### src/rtl/md_pkg.sv
// md_pkg: shared definitions for the mult/div issue path.
//   - MD_*  : class encoding of the HI/LO-related instruction in a pipe stage
//   - OP_*  : operation codes understood by mul_div
//   - ST_*  : issue-controller state encoding
//   - helpers to classify an instruction class and map it to an OP code
package md_pkg;

    localparam logic [3:0] MD_NONE  = 4'd0;
    localparam logic [3:0] MD_MULTU = 4'd1;
    localparam logic [3:0] MD_MULT  = 4'd2;
    localparam logic [3:0] MD_DIVU  = 4'd3;
    localparam logic [3:0] MD_DIV   = 4'd4;
    localparam logic [3:0] MD_MTHI  = 4'd5;
    localparam logic [3:0] MD_MTLO  = 4'd6;
    localparam logic [3:0] MD_MFHI  = 4'd7;
    localparam logic [3:0] MD_MFLO  = 4'd8;

    localparam logic [1:0] OP_MULTU = 2'b00;
    localparam logic [1:0] OP_MULT  = 2'b01;
    localparam logic [1:0] OP_DIVU  = 2'b10;
    localparam logic [1:0] OP_DIV   = 2'b11;

    localparam logic [1:0] ST_IDLE  = 2'd0;
    localparam logic [1:0] ST_RUN   = 2'd1;
    localparam logic [1:0] ST_DRAIN = 2'd2;

    // True for the four classes that occupy mul_div for several cycles.
    function automatic logic md_is_muldiv(input logic [3:0] md_type);
        return (md_type == MD_MULTU) || (md_type == MD_MULT) ||
               (md_type == MD_DIVU)  || (md_type == MD_DIV);
    endfunction

    function automatic logic md_is_mul(input logic [3:0] md_type);
        return (md_type == MD_MULTU) || (md_type == MD_MULT);
    endfunction

    function automatic logic [1:0] md_op(input logic [3:0] md_type);
        logic [1:0] op;
        case (md_type)
            MD_MULT: op = OP_MULT;
            MD_DIVU: op = OP_DIVU;
            MD_DIV:  op = OP_DIV;
            default: op = OP_MULTU;
        endcase
        return op;
    endfunction

endpackage

### src/rtl/md_lat_counter.sv
// md_lat_counter: loadable down-counter with a zero flag.
//   Clk     in  clock, rising edge
//   Rst     in  synchronous active-high reset (count -> 0)
//   Load    in  load LoadVal this cycle (has priority over Dec)
//   LoadVal in  value to load
//   Dec     in  decrement this cycle (held at 0, never wraps)
//   Count   out current count
//   Zero    out Count == 0
module md_lat_counter #(
    parameter int W = 5
) (
    input  logic         Clk,
    input  logic         Rst,
    input  logic         Load,
    input  logic [W-1:0] LoadVal,
    input  logic         Dec,
    output logic [W-1:0] Count,
    output logic         Zero
);

    always_ff @(posedge Clk) begin
        // NOTE: sequential state is assigned with <= so every flop samples
        // the pre-edge values, independent of block ordering.
        if (Rst)
            Count <= '0;
        else if (Load)
            Count <= LoadVal;
        else if (Dec && (Count != '0))
            Count <= Count - 1'b1;
    end

    assign Zero = (Count == '0);

endmodule

### src/rtl/md_issue_ctrl.sv
// md_issue_ctrl: execute-stage issue controller for mul_div.
//   Clk, Rst   clock / synchronous active-high reset
//   E_MdType   class of the instruction in E;  E_Valid: E is not a bubble
//   E_Hold     E is frozen; the same instruction is presented again
//   D_MdType   class of the instruction in D
//   Busy, HI, LO from mul_div
//   Start/Op   one-cycle start pulse and operation code to mul_div
//   We/HiLo    one-cycle HI/LO write pulse (mthi/mtlo) and its target
//   Stall      freeze PC and F/D, bubble into E
//   MdResult   HI for mfhi, LO for mflo, else 0
//   InFlight   an operation is being tracked (state != IDLE)
module md_issue_ctrl
    import md_pkg::*;
#(
    parameter int MUL_LAT = 5,
    parameter int DIV_LAT = 10
) (
    input  logic        Clk,
    input  logic        Rst,
    input  logic [3:0]  E_MdType,
    input  logic        E_Valid,
    input  logic        E_Hold,
    input  logic [3:0]  D_MdType,
    input  logic        Busy,
    input  logic [31:0] HI,
    input  logic [31:0] LO,
    output logic        Start,
    output logic [1:0]  Op,
    output logic        We,
    output logic        HiLo,
    output logic        Stall,
    output logic [31:0] MdResult,
    output logic        InFlight
);

    localparam logic [4:0] MUL_LOAD = 5'(MUL_LAT - 1);
    localparam logic [4:0] DIV_LOAD = 5'(DIV_LAT - 1);

    logic [1:0] state;
    logic [1:0] state_nxt;
    logic       issued;
    logic       idle;
    logic       e_is_mt;
    logic [4:0] cnt;
    logic       cnt_zero;

    assign idle    = (state == ST_IDLE);
    assign e_is_mt = (E_MdType == MD_MTHI) || (E_MdType == MD_MTLO);

    // Pulses are gated by Rst so a reset cycle never launches anything;
    // gating by issued gives one pulse per instruction while E is held.
    assign Start = !Rst && E_Valid && md_is_muldiv(E_MdType) && !issued && idle;
    assign Op    = Start ? md_op(E_MdType) : OP_MULTU;
    assign We    = !Rst && E_Valid && e_is_mt && !issued && idle;
    assign HiLo  = We && (E_MdType == MD_MTHI);

    assign Stall    = !Rst && (D_MdType != MD_NONE) && (Start || !idle);
    assign InFlight = !idle;

    always_comb begin
        MdResult = '0;
        if (E_Valid && (E_MdType == MD_MFHI))
            MdResult = HI;
        else if (E_Valid && (E_MdType == MD_MFLO))
            MdResult = LO;
    end

    // A pulse taken on a held cycle is remembered until E advances; if E
    // advances in the pulse cycle itself there is nothing to remember.
    always_ff @(posedge Clk) begin
        if (Rst)
            issued <= 1'b0;
        else if (!E_Hold)
            issued <= 1'b0;
        else if (Start || We)
            issued <= 1'b1;
    end

    md_lat_counter #(.W(5)) u_lat (
        .Clk     (Clk),
        .Rst     (Rst),
        .Load    (Start),
        .LoadVal (md_is_mul(E_MdType) ? MUL_LOAD : DIV_LOAD),
        .Dec     (state == ST_RUN),
        .Count   (cnt),
        .Zero    (cnt_zero)
    );

    always_comb begin
        // NOTE: default assignment first so no path leaves state_nxt
        // unassigned, which would infer a latch.
        state_nxt = state;
        case (state)
            ST_IDLE:  if (Start)     state_nxt = ST_RUN;
            ST_RUN:   if (cnt_zero)  state_nxt = ST_DRAIN;
            // mul_div may drop Busy later than our own latency estimate.
            ST_DRAIN: if (!Busy)     state_nxt = ST_IDLE;
            default:                 state_nxt = ST_IDLE;
        endcase
    end

    always_ff @(posedge Clk) begin
        if (Rst)
            state <= ST_IDLE;
        else
            state <= state_nxt;
    end

endmodule
### config.mk
export PLATFORM = asap7
export DESIGN_NAME = md_issue_ctrl
export DESIGN_NICKNAME = d
export VERILOG_FILES = /design/src/rtl/md_pkg.sv /design/src/rtl/md_lat_counter.sv /design/src/rtl/md_issue_ctrl.sv
export SDC_FILE = /design/constraint.sdc
export NUM_CORES = 1
export LEC_CHECK = 0
export BUFFER_PORTS_ARGS = -buffer_cell BUFx2_ASAP7_75t_R
export CAP_MARGIN = 20
export CORE_ASPECT_RATIO = 0.9
export CORE_UTILIZATION = 36
export CORNER = TC
export DETAILED_ROUTE_END_ITERATION = 6
export PLACE_DENSITY = 0.82
export SYNTH_ARGS = -nofsm -noshare
export SYNTH_HDL_FRONTEND = slang
export SYNTH_SLANG_ARGS = --single-unit
### constraint.sdc
# times in ps, capacitances in fF
create_clock -name Clk -period 297 [get_ports Clk]
set_input_delay 59.4 -clock Clk [delete_from_list [all_inputs] [get_ports Clk]]
set_output_delay 59.4 -clock Clk [all_outputs]
set_load 5 [all_outputs]
Yosys cells after proc, flatten, opt, wreduce, memory -nomap -nowiden
Index checks and enable logic that the tools add are counted.
{"block": "word_totals", "word_cells": 58, "inputBits": 77, "output_inout_bits": 39, "register_bits": 8}
{"block": "classes", "mux": 11, "addsub": 1, "n_eq_ne": 13, "n_reduce_logical": 29, "bitwise_logic": 1}
{"operator": "$mux W32", "n": 2}
{"operator": "$eq A4 B3 Y1 const B", "n": 4}
{"operator": "$logic_and A1 B1 Y1", "n": 13}
{"operator": "$pmux W2 S3", "n": 2}
{"operator": "$mux W5", "n": 2}
{"operator": "$eq A4 B2 Y1 const B", "n": 2}
{"operator": "$mux W2", "n": 4}
{"operator": "$logic_or A1 B1 Y1", "n": 6}
{"operator": "$ne A2 B2 Y1 const B", "n": 3}
{"operator": "$logic_not A5 Y1", "n": 1}
{"operator": "$reduce_bool A5 Y1", "n": 1}
{"operator": "$sub A5 B1 Y5 const B", "n": 1}
{"operator": "$eq A4 B1 Y1 const B", "n": 1}
{"operator": "$eq A4 B4 Y1 const B", "n": 1}
{"operator": "$mux W4", "n": 1}
{"operator": "$reduce_bool A4 Y1", "n": 1}
{"operator": "$logic_not A1 Y1", "n": 3}
{"operator": "$reduce_and A3 Y1", "n": 1}
{"operator": "$eq A2 B1 Y1 const B", "n": 1}
{"operator": "$eq A2 B2 Y1 const B", "n": 1}
{"operator": "$logic_not A2 Y1", "n": 1}
{"operator": "$reduce_bool A2 Y1", "n": 1}
{"operator": "$reduce_or A2 Y1", "n": 1}
{"operator": "$not A1 Y1", "n": 1}

Depth between registers and ports, before layout
Gate-level depths: netlist of run 1.
{"block": "logic_depth", "word_depth": 9, "ltp_mapped": 7, "depth_no_buf": 5}

By module
From an unflattened synthesis of run 1, not the netlist that was laid out.
{"block": "unflattened", "cells_unflattened": 123, "hier_area_um2": 14.740}
{"module": "md_issue_ctrl", "instances": 1, "area_each_um2": 9.667, "seq_area_each_um2": 0.875, "cells_each": 82}
{"module": "md_lat_counter", "instances": 1, "area_each_um2": 5.074, "seq_area_each_um2": 1.458, "cells_each": 41}

Worst setup path after synthesis of run 1
Ideal clock, no wire load.
{"block": "synth_timing", "path_kind": "register to output", "from": "reg state[0]", "to": "out Stall", "required_time_ps": 237.6, "stages_incl_launch_ff": 6, "arrival_ps": 213.9, "path_buffers": 1, "setup_slack_ps": 23.7, "cell_sequence": "DFFHQNx1 -> AND4x1 -> AND3x1 -> BUFx6f -> AND2x4 -> OA211x2"}
{"block": "synth_via", "elab_chain_cells": 4, "elab_cells_between_ends": 5, "classes_between": "reduce/logical: 5"}
{"element": "start: declaration", "line": "md_issue_ctrl.sv:39", "rtl": "logic [1:0] state;"}
{"element": "start signal: assignment", "line": "md_issue_ctrl.sv:106", "rtl": "state <= state_nxt;"}
{"element": "$logic_not A2 Y1", "line": "md_issue_ctrl.sv:47", "rtl": "assign idle = (state == ST_IDLE);"}
{"element": "$logic_and A1 B1 Y1", "line": "md_issue_ctrl.sv:52", "rtl": "assign Start = !Rst && E_Valid && md_is_muldiv(E_MdType) && !issued && idle;"}
{"element": "named net Start", "line": "md_issue_ctrl.sv:27", "rtl": "output logic Start,"}
{"element": "$logic_or A1 B1 Y1", "line": "md_issue_ctrl.sv:57", "rtl": "assign Stall = !Rst && (D_MdType != MD_NONE) && (Start || !idle);"}
{"element": "$logic_and A1 B1 Y1", "line": "md_issue_ctrl.sv:57"}
{"element": "end: declaration", "line": "md_issue_ctrl.sv:31", "rtl": "output logic Stall,"}
The timed path passes the listed nets, and every way through them passes these cells.

Worst setup path in the final report of run 1
{"block": "layout_timing", "from": "reg state[0]", "to": "out We"}
{"block": "layout_via", "elab_chain_cells": 2}
{"element": "$logic_not A2 Y1", "line": "md_issue_ctrl.sv:47"}
{"element": "$logic_and A1 B1 Y1", "line": "md_issue_ctrl.sv:54", "rtl": "assign We = !Rst && E_Valid && e_is_mt && !issued && idle;"}
{"element": "end: declaration", "line": "md_issue_ctrl.sv:29", "rtl": "output logic We,"}
Every way passes these cells.

==> impl_metrics.env, run 1 <==
export IMPL_status="completed"
export IMPL_synthXorXnorAreaFrac_pct=6.21
export IMPL_synth_comb_area_leader="compound AO/OA/AOI/OAI gates"
export IMPL_synthesis_area_sq_um=12.9
export IMPL_io_pins=116
export IMPL_hp_start="E_Hold"
export IMPL_htree_levels=1
export IMPL_wl_per_cell_um=1.84
export IMPL_p_comb_share_pct=45.5
export IMPL_synthAdderAreaFrac_pct=0
export IMPL_synth_warning_count=1
export IMPL_critPathMaxFanout=5
export IMPL_ir_drop_v=0.00103
export IMPL_hp_class="in -> reg"
export IMPL_multi_input_area_sq_um=9.52
export IMPL_fmax_mhz=3430
export IMPL_grt_pass1_vias=1535
export IMPL_dpl_hpwl_um=424
export IMPL_routed_wl_um=497
export IMPL_gr_total_overflow=0
export IMPL_cts_buffer_depth=2
export IMPL_vias=1695
export IMPL_finalCriticalPeriod_ps=292
export IMPL_synth_simple_area_share_pct=25.7
export IMPL_wl_m4_um=83
export IMPL_synth_compound_area_share_pct=40.9
export IMPL_ant_nets=0
export IMPL_whs_path_depth=2
export IMPL_synthTopCellsByArea="AO22x1 (33%), DFFHQNx1 (18%), AND3x1 (4.7%)"
export IMPL_rrSetupSlack_ps=41
export IMPL_synthArstFlopShare_pct=0
export IMPL_drcViolationCount=0
export IMPL_fp_dieW_um=8.31
export IMPL_critPathKind="reg -> out"
export IMPL_stdcell_count=270
export IMPL_grt_usage_pct=9.10
export IMPL_wl_m2_um=175
export IMPL_power_total_w=0.000101
export IMPL_n_antenna_cell=0
export IMPL_nets=309
export IMPL_hold_viol=0
export IMPL_grt_start_max_net_pins=33
export IMPL_worstPathArrival_ps=232
export IMPL_worstSkewPairLatency_ps=38
export IMPL_hold_buffers=0
export IMPL_die_y_um=7.68
export IMPL_p_leak_nw=24.5
export IMPL_fillers=198
export IMPL_vias_per_cell=6.28
export IMPL_holdPathEnd="issued$_SDFFE_PP0P_"
export IMPL_fin_util_pct=70.0
export IMPL_crit_path_start_kind="flop"
export IMPL_cp_end_kind="output pin"
export IMPL_power_frac_seq_pct=33.5
export IMPL_yosysTopAreaCellShare_pct=32.5
export IMPL_fin_worst_skew_ps=1.73
export IMPL_tightest_slew_ps=51.3
export IMPL_fin_crit_sh_pct=98.3
export IMPL_route_m3_wl_um=186
export IMPL_synth_flop_cell="DFFHQNx1"
export IMPL_dpl_cell_count=261
export IMPL_yosysUniqueCellTypes=29
export IMPL_start_util_pct=38.2
export IMPL_slew_violations=0
export IMPL_avgSynthCellArea_sq_um=0.124
export IMPL_root_buffer="BUFx2"
export IMPL_maxSlewHeadroom_pct=84.0
export IMPL_seqCellArea_sq_um=2.33
export IMPL_rows=20
export IMPL_setup_violations=0
export IMPL_drive_above_1_share_pct=67.0
export IMPL_dr_pass1_iters=2
export IMPL_grt_pass1_wl_um=738
export IMPL_die_area_sq_um=63.9
export IMPL_tritoncts="done"
export IMPL_port_buffers=115
export IMPL_cts_sinks=8
export IMPL_synthToLayoutAreaGrowth_pct=83.2
export IMPL_p_int_w=0.0000697
export IMPL_reg2reg_to="u_lat.Count[3]$_SDFFE_PP0P_"
export IMPL_ys_seq_elements=8
export IMPL_cap_violations=0
export IMPL_drt_initial_drc_count=18
export IMPL_ys_seq_area_share_pct=18.1
export IMPL_clkPwrFrac_pct=21.0
export IMPL_reg2reg_from="u_lat.Count[0]$_SDFFE_PP0P_"
export IMPL_clk_pin_slew_ps=16
export IMPL_worstPathRequired_ps=238
export IMPL_synth_cells=104
export IMPL_core_sq_um=33.8
export IMPL_numCtsBuffers=3
export IMPL_synth_top_area_cell="AO22x1"
export IMPL_netSwitchingFraction_pct=31.0
export IMPL_p_switching_w=0.0000314
export IMPL_power_density_nw_per_um2=4270
export IMPL_synthesis_nets=181
export IMPL_reg2reg_depth=5
export IMPL_gp_congestion=0.578
cell families (layout without fill, tap and decap cells):
logic type             Yosys count  count (layout)
buffers and inverters           18             144
XOR/XNOR                         5               5
flip-flops                       8               8
AND/OR/NAND/NOR                 31              31
AO/OA/AOI/OAI                   42              42
timing repair:
item / in CTS / in global routing
setup buffers: 2 / 4
resized for setup: 4 / 1
setup endpoints to repair: 4 / 3
layer usage:
layer	vias up	track usage, %	share of wire [%]
M7	-	0	0
M6	0	0	0
M5	0	4.84	10
M4	60	5.61	17
M3	167	15.4	37
M2	813	19.5	35
M1	655	-	-
how the worst max path moves through the flow:
stage,to,cells past startpoint,start
2_1_floorplan,Stall,5,state[0]$_SDFFE_PP0P_
3_3_place_gp,Op[1],7,E_Valid
3_5_place_dp,Op[1],7,E_Valid
4_1_cts,Op[1],6,state[1]$_SDFFE_PP0P_
5_1_grt,We,5,issued$_SDFFE_PP0P_
6_report,We,5,state[0]$_SDFFE_PP0P_
area by class of cell:
cell class | instances | area share, %
clock buffers | 3 | 0.924
well taps | 40 | 4.93
repair buffers | 131 | 42.0
flip-flops and latches | 8 | 9.86
inverters | 10 | 2.03
multi-input cells | 78 | 40.2
state kept, by name, indices dropped and copies added (netlist names):
signal,flops
state,2
u_lat.Count,5
issued,1
Yosys cell counts, types with 3 or more instances:
library cell / count
BUFx2: 6
AND4x1: 3
DFFHQNx1: 8
NAND2x1: 4
AO22x1: 32
INVx1: 9
XNOR2x2: 3
OA211x2: 3
AND3x1: 7
critical path: stages, from the launching register on:
cell	delay [ps]
DFFHQNx1	54
AND4x1	35
AND3x4	32
BUFx3	22
AND3x4	27
BUFx3	23
through the flow:
step	setup WS, ps	hold slack, ps	cell area [sq um]	TNS (ps)
6_report	5.14	38.7	23.7	0
3_3_place_gp	7.39	59.3	22.8	0
4_1_cts	1.07	38.6	23.3	0
5_1_grt	-0.107	36.8	23.7	-0.107
2_1_floorplan	23.7	57.9	12.9	0
3_5_place_dp	5.98	61.3	22.8	0
cell usage in the layout (no fill, tap or decap), drive strengths merged:
cell type and count:
AO21 2, INV 10, OR3 1, OA211 3, AND4 4, DFFHQN 8
NOR3 2, AOI21 1, XOR2 2, BUF 134, AO32 1, NOR2 4
OA21 2, AND3 9, NAND2 4, AND2 3, AND5 2, AO22 32
OAI21 1, OR4 2, XNOR2 3
power groups by stage:
stage | logic (W) | clock network [W] | registers, W
global route | 0.0000475 | 0.0000227 | 0.0000338
floorplan | 0.0000212 | 0 | 0.0000350
finish | 0.0000460 | 0.0000213 | 0.0000339
detailed placement | 0.0000446 | 0 | 0.0000349
global placement | 0.0000443 | 0 | 0.0000349
CTS | 0.0000454 | 0.0000217 | 0.0000338
(Power assumes the default switching activity.)
==> run 2: changes to the inputs <==
- CAP_MARGIN: 20 -> not set
- CORE_UTILIZATION: 36 -> 39
- PLACE_DENSITY: 0.82 -> 0.88
- clock period: 297 -> 342 ps (I/O delays scaled with it)
==> run 2 against run 1 <==
Effect of this change:
- first-iteration DRC count rose to 2.7 times the previous value
- final cell count down 4.4%
- worst setup slack better by 16 ps
- total power down 15%
- core utilization up 3.1 points
- critical path type unchanged
- largest cell class is now multi-input combinational cells
==> impl_metrics.env, run 2 (synthesis gave the netlist of run 1 again) <==
export IMPL_fin_hold_ws_ps=47.9
export IMPL_seqCellArea_sq_um=2.33
export IMPL_rows=19
export IMPL_grt_start_max_net_pins=33
export IMPL_ctsResizeCount=0
export IMPL_dpl_cell_count=254
export IMPL_fp_dieW_um=8.07
export IMPL_ir_drop_v=0.000850
export IMPL_critPathKind="reg -> out"
export IMPL_finalCriticalPeriod_ps=320
export IMPL_die_area_sq_um=60.2
export IMPL_vias_per_cell=6.46
export IMPL_dr_pass1_iters=3
export IMPL_cap_violations=0
export IMPL_cts_sinks=8
export IMPL_p_int_w=0.0000588
export IMPL_crit_path_start_kind="flop"
export IMPL_netSwitchingFraction_pct=31.4
export IMPL_p_switching_w=0.0000270
export IMPL_grt_pass1_vias=1549
export IMPL_root_buffer="BUFx2"
export IMPL_hp_class="in -> reg"
export IMPL_worstPathRequired_ps=274
export IMPL_start_util_pct=42.0
export IMPL_drt_initial_drc_count=49
export IMPL_largest_reg_flops=5
export IMPL_final_cell_mix="BUFx2 (118), AO22x1 (32), INVx1 (9)"
export IMPL_wl_per_cell_um=2.03
export IMPL_fin_crit_sh_pct=93.7
export IMPL_drcViolationCount=0
export IMPL_stdcell_count=258
export IMPL_gp_congestion=0.592
export IMPL_layout_commonest_cell="BUFx2"
export IMPL_tritoncts="done"
export IMPL_slew_violations=0
export IMPL_power_density_nw_per_um2=3820
export IMPL_setup_tns_ps=0
export IMPL_clkPwrFrac_pct=21.5
export IMPL_port_buffers=115
export IMPL_cts_buffer_depth=2
export IMPL_setup_violations=0
export IMPL_worstPathArrival_ps=252
export IMPL_hold_viol=0
export IMPL_die_y_um=7.46
export IMPL_ant_nets=0
export IMPL_multi_input_area_sq_um=9.40
export IMPL_fin_worst_skew_ps=1.86
export IMPL_route_m3_wl_um=220
export IMPL_nets=299
export IMPL_fmax_mhz=3120
export IMPL_clk_pin_slew_ps=16
export IMPL_worstSkewPairLatency_ps=38
export IMPL_drive_above_1_share_pct=65.0
export IMPL_io_pins=116
export IMPL_core_sq_um=30.7
export IMPL_synthToLayoutAreaGrowth_pct=73.8
export IMPL_grt_usage_pct=10.6
export IMPL_wl_m4_um=82
export IMPL_numCtsBuffers=3
export IMPL_regMostFlops="u_lat.Count"
export IMPL_dpl_hpwl_um=461
export IMPL_hold_buffers=0
export IMPL_power_frac_seq_pct=34.2
export IMPL_routed_wl_um=523
export IMPL_gr_total_overflow=0
export IMPL_wl_m2_um=164
export IMPL_vias=1667
export IMPL_fillers=168
export IMPL_tightest_slew_ps=56.1
export IMPL_p_comb_share_pct=44.3
export IMPL_critPathMaxFanout=5
export IMPL_grt_pass1_wl_um=804
export IMPL_post_cts_setup_buffer_count=0
export IMPL_rrSetupSlack_ps=95
export IMPL_rsz0062_at_grt="no"
export IMPL_cp_end_kind="output pin"
export IMPL_p_leak_nw=22.0
export IMPL_n_antenna_cell=0
export IMPL_htree_levels=1
export IMPL_status="completed"
export IMPL_maxSlewHeadroom_pct=82.5
export IMPL_reg_largest_list="u_lat.Count: 5 flops, state: 2 flops, issued: 1 flops"
[run 2: changes by cell type in the layout (fill, tap and decap cells not counted)]
cell,previous run,this run
BUFx6f,2,0
AND3x4,2,1
BUFx3,17,6
BUFx2,115,118
AND3x1,6,7
[run 2: per-stage QoR]
| stage | utilization [%] | setup WS, ps | total power, W | area [sq um] |
|---|---|---|---|---|
| after floorplan | - | 56.3 | 0.0000487 | 12.9 |
| after global placement | 72.0 | 32.3 | 0.0000676 | 22.1 |
| after detailed placement | 72.0 | 29.6 | 0.0000681 | 22.1 |
| after CTS | 72.7 | 2.76 | 0.0000861 | 22.4 |
| after global routing | 73.0 | 11.4 | 0.0000889 | 22.5 |
| final | 73.0 | 21.6 | 0.0000859 | 22.5 |
[run 2: area by class of cell]
type,instances,share of cell area (%)
inverter,10,2.14
sequential,8,10.4
multi-input combinational,78,41.9
timing repair buffer,121,39.7
tap,38,4.94
clock buffer,3,0.974
[run 2: worst paths after layout]
path | startpoint | to | depth (start not counted)
max | state[0]$_SDFFE_PP0P_ | Op[1] | 6
min | E_Hold | issued$_SDFFE_PP0P_ | 2
max reg2reg | u_lat.Count[0]$_SDFFE_PP0P_ | u_lat.Count[0]$_SDFFE_PP0P_ | 5
min reg2reg | u_lat.Count[4]$_SDFFE_PP0P_ | u_lat.Count[4]$_SDFFE_PP0P_ | 2
[run 2: worst max-delay path, cell delays in order, from the launching register on]
cell and delay, ps:
DFFHQNx1 54, AND4x1 32, AND3x1 37, BUFx3 30, OAI21x1 20, INVx1 12
BUFx2 28
[run 2: routing by layer]
metal / up-vias / track usage [%] / share of wire, %
M5: 0 / 6.13 / 11
M7: - / 0 / 0
M6: 0 / 0 / 0
M2: 787 / 19.7 / 31
M1: 635 / - / -
M4: 64 / 6.77 / 16
M3: 181 / 20.0 / 42
[run 2: power by group through the flow]
| stage | Clock [W] | Sequential (W) | Combinational [W] |
|---|---|---|---|
| final | 0.0000184 | 0.0000294 | 0.0000380 |
| after global routing | 0.0000202 | 0.0000294 | 0.0000394 |
| after CTS | 0.0000188 | 0.0000295 | 0.0000379 |
| after detailed placement | 0 | 0.0000304 | 0.0000378 |
| after global placement | 0 | 0.0000303 | 0.0000372 |
| after floorplan | 0 | 0.0000304 | 0.0000184 |
==> run 3: changes to the inputs <==
- CORE_UTILIZATION: 39 -> 41
- PLACE_DENSITY: 0.88 -> 0.87
- SYNTH_HIERARCHICAL: not set -> 1
- SYNTH_MINIMUM_KEEP_SIZE: not set -> 0
==> run 3 against run 2 <==
Effect of this change:
- flip-flop and latch count stayed put
- design area rose by 6.8%
- critical path depth decreased by 1
- sequential power grew 2%
- final cell count grew 5.4%
- first-iteration DRC count shrank 18%
- critical path type unchanged
- critical endpoint is now Stall
- largest cell class unchanged
- highest routed layer unchanged
==> impl_metrics.env, run 3 <==
export IMPL_whs_path_depth=2
export IMPL_rsz0062_at_grt="no"
export IMPL_reg_largest_list="u_lat/Count: 5 flops, state: 2 flops, issued: 1 flops"
export IMPL_worstPathArrival_ps=266
export IMPL_largest_reg_flops=5
export IMPL_grt_usage_pct=9.89
export IMPL_cp_end_kind="output pin"
export IMPL_numCtsBuffers=3
export IMPL_drt_initial_drc_count=40
export IMPL_dpl_hpwl_um=461
export IMPL_critPathKind="reg -> out"
export IMPL_fmax_mhz=2990
export IMPL_io_pins=116
export IMPL_drcViolationCount=0
export IMPL_wl_m4_um=95
export IMPL_clkPwrFrac_pct=20.7
export IMPL_cts_buffer_depth=2
export IMPL_grt_start_max_net_pins=33
export IMPL_route_m3_wl_um=219
export IMPL_ant_nets=0
export IMPL_netSwitchingFraction_pct=32.3
export IMPL_status="completed"
export IMPL_wl_m2_um=179
export IMPL_layout_commonest_cell="BUFx2"
export IMPL_drive_above_1_share_pct=75.9
export IMPL_p_comb_share_pct=45.7
export IMPL_regMostFlops="u_lat/Count"
export IMPL_routed_wl_um=535
export IMPL_tightest_slew_ps=56.4
export IMPL_root_buffer="BUFx2"
export IMPL_vias=1788
export IMPL_fin_hold_ws_ps=48.5
export IMPL_vias_per_cell=6.57
export IMPL_ir_drop_v=0.00118
export IMPL_grt_pass1_wl_um=780
export IMPL_synth_cells=119
export IMPL_hold_viol=0
export IMPL_dr_pass1_iters=3
export IMPL_hp_class="in -> reg"
export IMPL_power_frac_seq_pct=33.7
export IMPL_rows=20
export IMPL_hold_buffers=0
export IMPL_synth_warning_count=33
export IMPL_htree_levels=1
export IMPL_n_antenna_cell=0
export IMPL_gp_congestion=0.619
export IMPL_synthToLayoutAreaGrowth_pct=64.6
export IMPL_reg2reg_to="u_lat/Count[2]$_SDFFE_PP0P_"
export IMPL_avgSynthCellArea_sq_um=0.122
export IMPL_core_sq_um=33.5
export IMPL_wl_per_cell_um=1.97
export IMPL_setup_tns_ps=0
export IMPL_port_buffers=115
export IMPL_final_cell_mix="BUFx2 (118), AO22x2 (30), INVx1 (12)"
export IMPL_maxSlewHeadroom_pct=82.4
export IMPL_crit_path_start_kind="flop"
export IMPL_fillers=202
export IMPL_setup_violations=0
export IMPL_cap_violations=0
export IMPL_worstPathRequired_ps=274
export IMPL_cts_sinks=8
export IMPL_start_util_pct=43.4
export IMPL_die_area_sq_um=63.4
export IMPL_rrSetupSlack_ps=68
export IMPL_reg2reg_depth=7
export IMPL_fin_crit_sh_pct=97.7
export IMPL_tritoncts="done"
export IMPL_reg2reg_from="state[1]$_SDFFE_PP0P_"
export IMPL_finalCriticalPeriod_ps=334
export IMPL_ctsResizeCount=0
export IMPL_power_density_nw_per_um2=3720
export IMPL_synthesis_area_sq_um=14.6
export IMPL_fin_worst_skew_ps=1.70
export IMPL_p_int_w=0.0000603
export IMPL_critPathMaxFanout=5
export IMPL_grt_pass1_vias=1505
export IMPL_holdPathEnd="u_lat/Count[0]$_SDFFE_PP0P_"
export IMPL_p_switching_w=0.0000288
export IMPL_nets=311
export IMPL_slew_violations=0
export IMPL_p_leak_nw=24.8
export IMPL_post_cts_setup_buffer_count=0
export IMPL_worstSkewPairLatency_ps=37
export IMPL_hp_start="Rst"
export IMPL_fp_dieW_um=8.28
export IMPL_gr_total_overflow=0
export IMPL_die_y_um=7.65
export IMPL_clk_pin_slew_ps=16
-- run 3: worst max-delay path: stages (launching register included) --
cell	delay, ps
DFFHQNx1	68
AND4x1	41
AND3x4	32
OA21x2	29
OA211x2	28
BUFx2	27
-- run 3: power groups by stage --
stage	sequential, W	clock [W]	combinational (W)
5_1_grt	0.0000301	0.0000197	0.0000420
3_5_place_dp	0.0000309	0	0.0000406
6_report	0.0000300	0.0000184	0.0000407
3_3_place_gp	0.0000309	0	0.0000403
2_1_floorplan	0.0000307	0	0.0000207
4_1_cts	0.0000300	0.0000187	0.0000406
-- run 3: cell type report --
class                      instances  area (sq um)  area share, %
sequential                         8          2.33           9.73
multi-input combinational         87          10.8           44.9
timing repair buffer             118          8.76           36.6
tap                               40          1.17           4.87
tie                                2        0.0875          0.365
inverter                          14         0.642           2.68
clock buffer                       3         0.219          0.912
-- run 3: how the worst max path moves through the flow --
stage / startpoint / endpoint
floorplan: E_Valid / u_lat/Count[0]$_SDFFE_PP0P_
global placement: E_MdType[3] / MdResult[31]
detailed placement: E_MdType[3] / MdResult[2]
CTS: state[1]$_SDFFE_PP0P_ / Stall
global route: state[1]$_SDFFE_PP0P_ / Stall
finish: state[1]$_SDFFE_PP0P_ / Stall
-- run 3: routing by layer --
metal | up-vias | track usage, % | part of all wire (%)
M1 | 676 | - | -
M2 | 887 | 21.3 | 33
M3 | 167 | 17.6 | 41
M4 | 58 | 5.42 | 18
M5 | 0 | 4.63 | 7.5
M6 | 0 | 0 | 0
M7 | - | 0 | 0
-- run 3: per-stage QoR --
step           instances  setup WS, ps  power (W)  utilization [%]  instance area [sq um]
2_1_floorplan        120          40.0  0.0000514                -                   14.6
3_3_place_gp         269          29.3  0.0000711             70.8                   23.8
3_5_place_dp         269          28.8  0.0000715             70.8                   23.8
4_1_cts              272          7.42  0.0000894             71.5                   24.0
5_1_grt              272         0.126  0.0000918             71.5                   24.0
6_report             272          7.85  0.0000891             71.5                   24.0
